**src/rtl/lot_gate_controller.sv**
```systemverilog
// lot_gate_controller
//
// Sequences a two-gate parking lot (entry and exit) in front of an occupancy
// counter. Only one gate is open at a time. Each car is tracked through its
// gate's pass-through sensor, and every completed passage produces exactly
// one single-cycle inc (entry) or dec (exit) pulse. Entry is refused while
// the counter reports full.
//
// Configuration macro:
//   EXIT_PRIORITY_EN - when defined, a tie between effective entry and exit
//                      requests always goes to exit. When undefined, ties
//                      alternate between the two gates (round-robin).
//
// Parameters:
//   TIMEOUT - cycles a gate stays open waiting for a car (1..65535)
//   TW      - timer width, 2**TW > TIMEOUT
//
// Ports:
//   clk          system clock, rising edge
//   reset        asynchronous active-high reset
//   entry_req    level request from the entry gate
//   exit_req     level request from the exit gate
//   entry_sense  entry pass-through sensor (high while a car is in the gate)
//   exit_sense   exit pass-through sensor
//   full         lot-full flag from the counter
//   entry_open   entry gate actuator (registered)
//   exit_open    exit gate actuator (registered)
//   inc          one-cycle pulse, car entered
//   dec          one-cycle pulse, car exited
//   denied       one-cycle pulse, entry refused because full
//   timeout      one-cycle pulse, open gate aborted with no car
//   busy         high whenever the controller is not idle
module lot_gate_controller #(
    parameter int unsigned TIMEOUT = 16,
    parameter int unsigned TW      = 16
) (
    input  logic clk,
    input  logic reset,
    input  logic entry_req,
    input  logic exit_req,
    input  logic entry_sense,
    input  logic exit_sense,
    input  logic full,
    output logic entry_open,
    output logic exit_open,
    output logic inc,
    output logic dec,
    output logic denied,
    output logic timeout,
    output logic busy
);

    typedef enum logic [2:0] {
        IDLE    = 3'd0,
        EN_OPEN = 3'd1,
        EN_PASS = 3'd2,
        EN_DONE = 3'd3,
        EX_OPEN = 3'd4,
        EX_PASS = 3'd5,
        EX_DONE = 3'd6
    } state_t;

    localparam logic [TW-1:0] TIMEOUT_LAST = TW'(TIMEOUT - 1);

    state_t        state_r;
    logic [TW-1:0] timer_r;
    logic          eff_entry_s;
    logic          grant_entry_s;
    logic          grant_exit_s;

`ifdef EXIT_PRIORITY_EN
    // Arbitration: exit always wins a tie so a space is freed first.
    always_comb begin
        eff_entry_s   = entry_req & ~full;
        grant_exit_s  = exit_req;
        grant_entry_s = eff_entry_s & ~exit_req;
    end
`else
    // 1'b1 means the most recent grant went to the exit gate.
    logic last_grant_r;

    // Arbitration: a tie goes to the gate opposite the most recent grant.
    always_comb begin
        eff_entry_s   = entry_req & ~full;
        grant_entry_s = 1'b0;
        grant_exit_s  = 1'b0;
        if (eff_entry_s && exit_req) begin
            grant_entry_s = last_grant_r;
            grant_exit_s  = ~last_grant_r;
        end else begin
            grant_entry_s = eff_entry_s;
            grant_exit_s  = exit_req;
        end
    end
`endif

    // Gate sequencing FSM with all outputs registered alongside the state.
    always_ff @(posedge clk or posedge reset) begin
        if (reset) begin
            state_r      <= IDLE;
            timer_r      <= '0;
`ifndef EXIT_PRIORITY_EN
            last_grant_r <= 1'b1;
`endif
            entry_open   <= 1'b0;
            exit_open    <= 1'b0;
            inc          <= 1'b0;
            dec          <= 1'b0;
            denied       <= 1'b0;
            timeout      <= 1'b0;
            busy         <= 1'b0;
        end else begin
            // Pulse outputs are single-cycle unless re-asserted below.
            inc     <= 1'b0;
            dec     <= 1'b0;
            denied  <= 1'b0;
            timeout <= 1'b0;
            case (state_r)
                IDLE: begin
                    // Refusal is reported even when exit is granted this cycle.
                    denied  <= entry_req & full;
                    timer_r <= '0;
                    if (grant_entry_s) begin
                        state_r      <= EN_OPEN;
                        entry_open   <= 1'b1;
                        exit_open    <= 1'b0;
                        busy         <= 1'b1;
`ifndef EXIT_PRIORITY_EN
                        last_grant_r <= 1'b0;
`endif
                    end else if (grant_exit_s) begin
                        state_r      <= EX_OPEN;
                        entry_open   <= 1'b0;
                        exit_open    <= 1'b1;
                        busy         <= 1'b1;
`ifndef EXIT_PRIORITY_EN
                        last_grant_r <= 1'b1;
`endif
                    end else begin
                        state_r    <= IDLE;
                        entry_open <= 1'b0;
                        exit_open  <= 1'b0;
                        busy       <= 1'b0;
                    end
                end
                EN_OPEN, EX_OPEN: begin
                    // A sensor hit beats a coincident expiry.
                    if ((state_r == EN_OPEN) ? entry_sense : exit_sense) begin
                        state_r <= (state_r == EN_OPEN) ? EN_PASS : EX_PASS;
                    end else if (timer_r == TIMEOUT_LAST) begin
                        state_r    <= IDLE;
                        timer_r    <= '0;
                        entry_open <= 1'b0;
                        exit_open  <= 1'b0;
                        busy       <= 1'b0;
                        timeout    <= 1'b1;
                    end else begin
                        timer_r <= timer_r + TW'(1);
                    end
                end
                EN_PASS: begin
                    // Car has cleared the sensor: close and count it.
                    if (!entry_sense) begin
                        state_r    <= EN_DONE;
                        entry_open <= 1'b0;
                        inc        <= 1'b1;
                    end else begin
                        state_r <= EN_PASS;
                    end
                end
                EX_PASS: begin
                    if (!exit_sense) begin
                        state_r   <= EX_DONE;
                        exit_open <= 1'b0;
                        dec       <= 1'b1;
                    end else begin
                        state_r <= EX_PASS;
                    end
                end
                EN_DONE, EX_DONE: begin
                    // Gives the counter a cycle to update full before arbitration.
                    state_r <= IDLE;
                    busy    <= 1'b0;
                end
                default: begin
                    state_r    <= IDLE;
                    timer_r    <= '0;
                    entry_open <= 1'b0;
                    exit_open  <= 1'b0;
                    busy       <= 1'b0;
                end
            endcase
        end
    end

endmodule

```
**config.mk**
```make
export PLATFORM = ihp-sg13g2
export DESIGN_NAME = lot_gate_controller
export DESIGN_NICKNAME = d
export VERILOG_FILES = /design/src/rtl/lot_gate_controller.sv
export SDC_FILE = /design/constraint.sdc
export NUM_CORES = 1
export LEC_CHECK = 0
export BUFFER_PORTS_ARGS = -buffer_cell sg13g2_buf_4
export CAP_MARGIN = 30
export CORE_UTILIZATION = 58
export CTS_CLUSTER_DIAMETER = 100
export DETAILED_ROUTE_END_ITERATION = 12
export PLACE_DENSITY = 0.89
export SETUP_SLACK_MARGIN = 0.02
export SLEW_MARGIN = 25
export SYNTH_ARGS = -nofsm -noshare
export SYNTH_HDL_FRONTEND = slang
export SYNTH_SLANG_ARGS = --single-unit
```
**constraint.sdc**
```tcl
create_clock -name clk -period 1.5 [get_ports clk]
set_clock_uncertainty 0.15 [all_clocks]
set_input_delay 0.075 -clock clk [delete_from_list [all_inputs] [get_ports clk]]
set_output_delay 0.075 -clock clk [all_outputs]
set_load 0.05 [all_outputs]
```
# Word level (Yosys, flattened, before mapping)
# Cells that the tools add are included.
[op_classes] add_sub_neg=1 n_eq_ne=12 n_mux=35 bitwise_logic=8 n_reduce_logical=13
[op_table] operator="16-bit 2-to-1 mux" count=2
[op_table] operator="16-bit one-hot mux with 2 select lines" count=1
[op_table] operator="1-bit 2-to-1 mux" count=22
[op_table] operator="16-bit by 1-bit adder with 16-bit output, second input constant" count=1
[op_table] operator="16-bit by 4-bit == test with 1-bit output, second input constant" count=1
[op_table] operator="3-bit 2-to-1 mux" count=5
[op_table] operator="3-bit one-hot mux with 4 select lines" count=1
[op_table] operator="3-bit == test, second input constant" count=3
[op_table] operator="2-bit != test, second input constant" count=4
[op_table] operator="1-bit one-hot mux with 4 select lines" count=2
[op_table] operator="4-bit AND reduction" count=2
[op_table] operator="3-bit by 2-bit == test with 1-bit output, second input constant" count=2
[op_table] operator="1-bit inverter" count=6
[op_table] operator="3-bit OR reduction" count=2
[op_table] operator="2-bit AND reduction" count=2
[op_table] operator="2-bit OR reduction" count=2
[op_table] operator="4-bit OR reduction" count=1
[op_table] operator="3-bit by 1-bit == test with 1-bit output, second input constant" count=1
[op_table] operator="3-bit zero test" count=1
[op_table] operator="3-bit != test, second input constant" count=1
[op_table] operator="1-bit one-hot mux with 3 select lines" count=1
[op_table] operator="3-bit AND reduction" count=1
[op_table] operator="1-bit AND" count=2
[op_table] operator="2-bit 2-to-1 mux" count=1
[op_table] operator="2 further kinds" count=2
[totals] register_bits=27 in_bits=7 out_inout_bits=7 wordCells=79

# Longest topological paths before layout
# Gate-level depths: netlist of run 1.
[depth] depth_word=7 mapped_depth=7 mapped_depth_nobuf=5

# Least setup slack after synthesis of run 1
# No wires, ideal clock.
[synth_timing] path_type="reg2reg" start="register timer_r[1]" end="register timer_r[10]" setup_time_ns=0.124 t_arrival_ns=0.980 t_required_ns=1.226 slack_ns=0.246 path_stages_with_launch=7 path_buffers=1 synth_period_minus_slack_ns=1.254 path_cell_list="dfrbpq_1 -> and4_1 -> buf_8 -> and3_1 -> nand4_1 -> or3_1 -> a21oi_1"
[synth_via] elab_chain_len=4 elab_cells_between_ends=5 cone_classes="1 x add/sub; 1 x eq/ne; 3 x mux"
[synth_rtl] element="start: declaration" line="66" rtl="logic [TW-1:0] timer_r;"
[synth_rtl] element="start signal: assignment" line="158" rtl="timer_r <= timer_r + TW'(1);"
[synth_rtl] element="16-bit by 1-bit adder with 16-bit output / 16-bit by 4-bit == test with 1-bit output (equally long branches)" line="158, 150"
[synth_rtl] element="16-bit 2-to-1 mux *" line="150" rtl="end else if (timer_r == TIMEOUT_LAST) begin"
[synth_rtl] element="16-bit 2-to-1 mux *" line="148" rtl="if ((state_r == EN_OPEN) ? entry_sense : exit_sense) begin"
[synth_rtl] element="16-bit one-hot mux with 2 select lines *" line="118" rtl="case (state_r)"
# Mark *: on every way between the ends. The rest lies on a longest branch, timed or not. The select of a mux whose other input is x is not followed.
# A chain may end at the register's enable or synchronous reset.

# Worst setup path after layout of run 1
[layout_timing] start="input exit_sense" end="register timer_r[4]"
[layout_via] elab_chain_len=3
[layout_rtl] element="start: declaration" line="42" rtl="input logic exit_sense,"
[layout_rtl] element="1-bit 2-to-1 mux" line="148"
[layout_rtl] element="2-bit != test (no source line)"
[layout_rtl] element="2-bit AND reduction (no source line)"
# Every way passes these cells.

==> out/results.ini, run 1 <==
[drt]
firstDrtPassIters=4
drt-wirelength-per-cell_um=23.3
routed_via_density=6.56
ant_nets=0
vias=1306
totalWireLength_mm=4.65
dr.first_iter.drc_count=95
drc=0

[pwr]
leakagePower_nw=101
peakVddDrop_uv=7280
powerDensity_mw_per_mm2=697

[cts]
max-clock-path-buffers=2
path_clk_slew_ns=0.08
clockRootBuffer=buf_2
htreeDepth=2
insertion_delay_ns=0.21
cts_sinks=27
cts_made_buffers=5
cts_tree=built

[logic_synthesis]
synth-seq-cells=27
netlist_top_cells_count=27 x dfrbpq_1, 17 x nor2_1, 11 x o21ai_1
syn_area_per_cell_um2=16.4
synth_area_mm2=0.00270
yosysSeqAreaShare_pct=48.9
synth_top_cell_by_area=dfrbpq_1
synth_cell_types=28
synth_top_cell_area_share_pct=48.9
synth_nets=172
syn_inst=165
synth_warnings=1
synth_top_flop_cell=dfrbpq_1
synthMostInstantiatedCell=dfrbpq_1
synth_area_leaders=dfrbpq_1 49%, nor2_1 4.6%, xor2_1 3.8%

[layout]
antenna_cells=0
syn_to_final_growth_pct=13.2
layoutNonFillerInstCount=199
nNetsFinal=207
design_area_mm2=0.00306
drive_above_1_share_pct=11.6

[placed_design]
dp_hpwl_mm=3.54
dp.cells=183
detailed_place.area_mm2=0.00288
finalWeightedCongestion=0.490
port_buffers=13

[timing]
fanout_violations=0
fin_crit_sh_pct=94.5
max_freq_mhz=706
fin_crit_ns=1.42
finalHoldViolCount=0
slew_headroom_pct=87.8
slew_violations=0
holdWs_ns=0.0178
worstMarginPinSlew_ns=0.307
setup_violations=0

[floorplanning]
coreArea_mm2=0.00435
row_count=17
pin_count=14
initial_core_util_pct=62.2
tapCellCount=0
chipWidth_um=103
die_height_um=103
dieArea_mm2=0.0107

[setup_path]
arrival_ns=1.34
required_ns=1.43
worstSetupPathType=in -> reg
cp-end-kind=register
worstPathMaxFanout=5
start_kind=input port

[run]
drv_cap=0

[grt]
grt_pass1_wl_mm=7.63
first_global_vias=1255
grt_max_degree=9
grt_use_total_pct=6.52
antenna_found_initial=0
grt_overflow_total=0

[hold_path]
hold_path.class=in -> reg

[run_status]
run_status=complete, no violations

## layout by cell type, fill, tap and decap left out, types with 6 or more instances in the layout
master and n:
buf_4 14, nand4_1 9, xnor2_1 6, buf_1 15, nor2_1 16, inv_1 8
nand3_1 10, nor2b_1 6, xor2_1 7, nor4_1 6, nor3_1 7, dlygate4sd3_1 6
nand2_1 9, o21ai_1 11, buf_2 6, dfrbpq_1 27, a21oi_1 9
## path summary, 6_finish.rpt
kind,from,end,slack [ns],depth (start not counted)
min in group asynchronous,reset,timer_r[2],0.37,3
setup / recovery,exit_sense,timer_r[4],0.08,8
hold reg to reg,exit_open,exit_open,0.17,2
max in group asynchronous,reset,inc,0.53,4
hold / removal,full,busy,0.02,4
setup reg to reg,timer_r[1],timer_r[10],0.11,5
## critical path: stages
cell and delay [ns]:
dlygate4sd3_1 0.36, buf_4 0.09, nor2_1 0.16, or3_1 0.19
buf_1 0.14, nand3_1 0.11, xor2_1 0.11, nor3_1 0.10
## through the flow
| stage | setup TNS (ns) | total power, mW | util (%) | setup slack, ns |
|---|---|---|---|---|
| after global placement | 0 | 1.87 | 66.1 | 0.194 |
| after floorplan | 0 | 1.74 | - | 0.246 |
| after detailed placement | 0 | 1.90 | 66.1 | 0.131 |
| final | 0 | 2.13 | 70.4 | 0.0827 |
| after global routing | -0.00331 | 2.24 | 70.4 | -0.00331 |
| after CTS | 0 | 2.11 | 69.5 | 0.0553 |
## cells by family after synthesis
group,share of synthesized area (%)
AND/OR/NAND/NOR,29.7
AO/OA/AOI/OAI,7.98
flip-flops,48.9
multiplexers,0.671
buffers and inverters,5.77
XOR/XNOR,6.98
## power breakdown
part / switching (mW) / total (mW) / internal [mW]
Sequential: 0.0744 / 1.21 / 1.14
Clock: 0.142 / 0.211 / 0.0692
Combinational: 0.431 / 0.710 / 0.280
Total: 0.647 / 2.13 / 1.49
## registers in the layout (all words and copies together), names as in the netlist
| register | cells |
|---|---|
| timer_r | 16 |
| state_r | 3 |
| busy | 1 |
| dec | 1 |
| denied | 1 |
| entry_open | 1 |
| exit_open | 1 |
| inc | 1 |
| last_grant_r | 1 |
| timeout | 1 |
## repair_timing
| action | CTS | global route |
|---|---|---|
| setup buffers | 0 | 4 |
| endpoints found under the setup margin | 0 | 4 |
| endpoints found under the hold margin | 8 | 0 |
| hold buffers | 6 | 0 |
| gates resized for setup | 0 | 2 |
## final cells by class
class | count | area [um^2]
Sequential cell | 27 | 1320
Timing Repair Buffer | 36 | 419
Clock buffer | 5 | 45.4
Multi-Input combinational cell | 123 | 1230
Fill cell | 190 | 1290
Inverter | 7 | 38.1
Clock inverter | 1 | 5.44
## metal layers
layer / wire length [um] / track usage (%)
Metal2: 2340 / 17.9
Metal3: 1970 / 9.34
Metal4: 326 / 0
Metal5: 3 / 0
No activity file was read; power rests on OpenSTA's default activity.
==> run 2, diff against run 1 <==
Settings changed: CORE_UTILIZATION 58 to 53, PLACE_DENSITY 0.89 to 0.77.
Clock period 1.5 ns to 1.2 ns, I/O delays scaled along.
==> out/results.ini, run 2 (synthesized netlist as in run 1, its figures left out) <==
[drt]
routed_via_density=6.33
drt-wirelength-per-cell_um=23.2
drc=0
dr.first_iter.drc_count=102
totalWireLength_mm=5.58
firstDrtPassIters=4
vias=1518
ant_nets=0

[setup_path]
timing.rr.start=timer_r[1]
crit_chain=and4_2, nand4_1, buf_1, buf_2, nand2b_1, nand2_1, nand2_1
worst_path_most_repeated_cell=nand2_1
worstSetupPathType=reg -> reg
reg2reg_to=state_r[2]
crit_family=simple AND/OR/NAND/NOR gates
crit_path_max_incr_delay_ns=0.22
crit_slowest_cell=and4_2
start_kind=register
required_ns=1.14
critPathBufInv=2
cp-end-kind=register
reg2reg_setup_slack_ns=-0.07
arrival_ns=1.20
reg2reg_depth=7
crit_cells=7
worstPathMaxFanout=5

[cts]
max-clock-path-buffers=2
clockRootBuffer=buf_4
path_clk_slew_ns=0.05
cts_tree=built
htreeDepth=2
cts_made_buffers=5
cts_sinks=27
insertion_delay_ns=0.20

[run]
drv_cap=0

[floorplanning]
tapCellCount=0
coreArea_mm2=0.00483
die_height_um=106
row_count=18
dieArea_mm2=0.0113
pin_count=14
chipWidth_um=106
initial_core_util_pct=55.9

[timing]
max_freq_mhz=789
fin_ws_ns=-0.0668
slew_headroom_pct=90.2
slew_violations=0
setup_violations=14
tns_ns=-0.363
worstMarginPinSlew_ns=0.247
grt_setup_unrepaired=true
fin_crit_sh_pct=106
finalHoldViolCount=0
fin_crit_ns=1.27
fanout_violations=0

[layout]
design_area_mm2=0.00359
fin_util_pct=74.3
top_register=timer_r
syn_to_final_growth_pct=32.8
final_common_cell=buf_1
layout_common_cells=43 x buf_1, 20 x buf_4, 19 x dfrbpq_1
antenna_cells=0
nNetsFinal=247
drive_above_1_share_pct=27.1
fill_cells=202
largest_reg_flops=16
largestRegisters=timer_r: 16 flops, state_r: 3 flops

[pwr]
leakagePower_nw=104
powerDensity_mw_per_mm2=852
power_mw=3.06
peakVddDrop_uv=7800

[grt]
grt_overflow_total=0
grt_max_degree=9
grt_use_total_pct=7.04
grt_pass1_wl_mm=8.75
first_global_vias=1441
antenna_found_initial=0

[run_status]
run_status=finished, violations left
violations=setup timing

[placed_design]
dp_hpwl_mm=3.92
finalWeightedCongestion=0.495
port_buffers=13
dp_slack_ns=-0.124
detailed_place.area_mm2=0.00313

[hold_path]
hold_end=state_r[1]
hold_path.class=in -> reg
min_delay_path_depth=4
min_from=entry_sense

## run 2: changes by cell type in the layout (fill, tap and decap cells not counted), sizes merged
cell,before,now
dlygate4sd3,6,5
buf,35,77
## run 2: area by class of cell
| cell class | count | area, um^2 | share of cell area (%) |
|---|---|---|---|
| clock buffers | 6 | 79.8 | 2.22 |
| multi-input cells | 123 | 1360 | 37.7 |
| flip-flops and latches | 27 | 1340 | 37.2 |
| repair buffers | 76 | 775 | 21.6 |
| clock inverters | 1 | 5.44 | 0.152 |
| inverters | 7 | 38.1 | 1.06 |
## run 2: worst max-delay path by stage
stage	from	slack, ns	to
after floorplan	timer_r[2]	-0.03	busy
after global placement	state_r[0]	-0.05	timer_r[14]
after detailed placement	state_r[0]	-0.12	timer_r[14]
after CTS	timer_r[1]	-0.04	busy
after global routing	timer_r[1]	-0.16	state_r[2]
final	timer_r[1]	-0.07	state_r[2]
## run 2: report_power, final
part / switching, mW / internal (mW) / total [mW]
Clock: 0.183 / 0.166 / 0.349
Sequential: 0.0798 / 1.44 / 1.52
Combinational: 0.667 / 0.518 / 1.19
## run 2: through the flow
stage / hold slack (ns) / std cells
2_1_floorplan: -0.0246 / 165
3_3_place_gp: 0.0694 / 217
3_5_place_dp: 0.0808 / 217
4_1_cts: 0.0130 / 231
5_1_grt: 0.0201 / 240
6_report: 0.0164 / 240
## run 2: worst min-delay path, stage by stage
cell	delay, ns
buf_4	0.07
nand3_1	0.05
a21oi_1	0.06
or2_1	0.09
## run 2: routing by layer
| metal | vias up | global-route usage [%] | routed length (um) |
|---|---|---|---|
| Metal1 | 746 | - | - |
| Metal2 | 692 | 18.8 | 2720 |
| Metal5 | - | 0 | 0 |
| Metal4 | 0 | 0.304 | 416 |
| Metal3 | 80 | 10.1 | 2440 |
## run 2: what timing repair did
action	in CTS	in global routing
endpoints found under the hold margin	8	0
pin swaps	12	16
gates resized for setup	13	30
setup endpoints to repair	23	23
hold buffers	5	0
setup buffers	2	10
==> run 3, diff against run 2 <==
Settings changed: ABC_AREA set to 1, CORE_ASPECT_RATIO set to 1.25, CORE_UTILIZATION 53 to 52, PLACE_DENSITY 0.77 to 0.76, TNS_END_PERCENT set to 10.
==> out/results.ini, run 3 <==
[logic_synthesis]
synth_area_leaders=dfrbpq_1 52%, nor2_1 6.3%, nand2_1 6.0%
synth-seq-cells=27
synth_area_mm2=0.00255
synth_compound_area_share_pct=6.91
synth_cell_types=23
synth_top_cell_area_share_pct=52.0
synth-simple-area-share_pct=33.9
synth-xor-area-share_pct=0
yosysSeqAreaShare_pct=52.0
syn_inst=170
synthMostInstantiatedCell=dfrbpq_1
synth_warnings=1
netlist_top_cells_count=27 x dfrbpq_1, 22 x inv_1, 22 x nor2_1
muxShareOfSynthArea_pct=0
syn_area_per_cell_um2=15.0
synth_comb_area_leader=simple AND/OR/NAND/NOR gates
synth_top_cell_by_area=dfrbpq_1
synth_top_flop_cell=dfrbpq_1
synth_nets=177

[timing]
worstMarginPinSlew_ns=0.240
holdWs_ns=0.0321
fanout_violations=0
slew_violations=0
fin_crit_ns=1.37
setup_violations=22
max_freq_mhz=732
slew_headroom_pct=90.4
grt_setup_unrepaired=true
fin_crit_sh_pct=114
finalHoldViolCount=0
fin_ws_ns=-0.166

[grt]
antenna_found_initial=0
grt_use_total_pct=7.17
grt_overflow_total=0
first_global_vias=1401
grt_pass1_wl_mm=8.45
grt_max_degree=9

[layout]
syn_to_final_growth_pct=33.4
layoutNonFillerInstCount=248
antenna_cells=0
top_register=timer_r
nNetsFinal=254
layout_common_cells=40 x buf_1, 22 x dfrbpq_1, 21 x inv_1
largest_reg_flops=16
drive_above_1_share_pct=28.2
fill_cells=222
largestRegisters=timer_r: 16 flops, state_r: 3 flops
final_common_cell=buf_1
design_area_mm2=0.00339

[drt]
drt-wirelength-per-cell_um=21.5
routed_via_density=5.96
totalWireLength_mm=5.34
vias=1479
drc=0
dr.first_iter.drc_count=133
firstDrtPassIters=4
ant_nets=0

[floorplanning]
tapCellCount=0
coreArea_mm2=0.00468
dieArea_mm2=0.0110
row_count=20
die_height_um=113
chipWidth_um=97.6
pin_count=14
initial_core_util_pct=54.4

[placed_design]
detailed_place.area_mm2=0.00305
dp.cells=226
dp_hpwl_mm=3.94
finalWeightedCongestion=0.490
port_buffers=13
dp_slack_ns=-0.152

[cts]
max-clock-path-buffers=2
path_clk_slew_ns=0.05
insertion_delay_ns=0.20
cts_tree=built
cts_sinks=27
htreeDepth=2
cts_made_buffers=5
clockRootBuffer=buf_4

[setup_path]
required_ns=1.12
worstSetupPathType=reg -> reg
critPathLaunch=state_r[2]
cp-end-kind=register
worstPathMaxFanout=5
timing.rr.start=state_r[2]
start_kind=register
arrival_ns=1.28

[pwr]
leakagePower_nw=103
peakVddDrop_uv=13600
powerDensity_mw_per_mm2=952

[run_status]
violations=setup timing
run_status=finished, violations left

[hold_path]
min_from=entry_sense
hold_path.class=in -> reg

[run]
drv_cap=0

==> run 3: power breakdown <==
| part | total, mW | internal (mW) | switching (mW) |
|---|---|---|---|
| clock | 0.371 | 0.175 | 0.195 |
| combinational | 1.32 | 0.545 | 0.779 |
| sequential | 1.54 | 1.46 | 0.0736 |
| total | 3.23 | 2.18 | 1.05 |
==> run 3: cell type report <==
type / count / area, um^2 / share of cell area (%)
inverters: 28 / 178 / 5.24
clock inverters: 1 / 5.44 / 0.160
repair buffers: 71 / 704 / 20.7
multi-input cells: 114 / 1090 / 32.1
flip-flops and latches: 27 / 1330 / 39.2
clock buffers: 7 / 87.1 / 2.57
==> run 3: cells by family (layout without fill, tap and decap cells) <==
kind of cell / count (synthesis) / after routing
compound gates: 19 / 19
flops: 27 / 27
buf+inv: 29 / 107
simple gates: 95 / 95
==> run 3: worst max-delay path: stages, from the launching register on <==
cell      delay (ns)
dfrbpq_2        0.22
nand2_1         0.10
inv_2           0.06
nor2_1          0.05
inv_1           0.05
nand3_1         0.12
buf_2           0.14
nor2_2          0.08
buf_1           0.10
a21oi_1         0.07
nor3_1          0.09
==> run 3: stage by stage <==
step / util (%) / TNS (ns) / power [mW]
6_report: 72.5 / -2.30 / 3.23
2_1_floorplan: - / -0.0718 / 2.23
3_5_place_dp: 65.2 / -1.39 / 2.65
3_3_place_gp: 65.2 / -0.362 / 2.60
4_1_cts: 71.5 / -0.895 / 3.16
5_1_grt: 72.5 / -3.98 / 3.40
==> run 3: repair_timing <==
action,in CTS,in global routing
gates resized for setup,16,9
endpoints found under the setup margin,23,24
hold endpoints to repair,7,0
hold buffers,6,0
pin swaps,4,6
setup buffers,5,3
==> run 3: path summary, 6_finish.rpt <==
check	to	depth (start not counted)	slack (ns)
min in group asynchronous	last_grant_r	3	0.32
min reg2reg	busy	2	0.15
max in group asynchronous	timer_r[9]	5	0.22
min	entry_open	5	0.03
max	timer_r[5]	10	-0.17
max reg2reg	timer_r[5]	10	-0.17
==> run 3: routing by layer <==
metal | track usage (%) | wire length, um | vias to the layer above
Metal1 | - | - | 731
Metal2 | 21.4 | 3110 | 667
Metal3 | 8.51 | 1800 | 81
Metal4 | 0.638 | 426 | 0
Metal5 | 0 | 0 | -
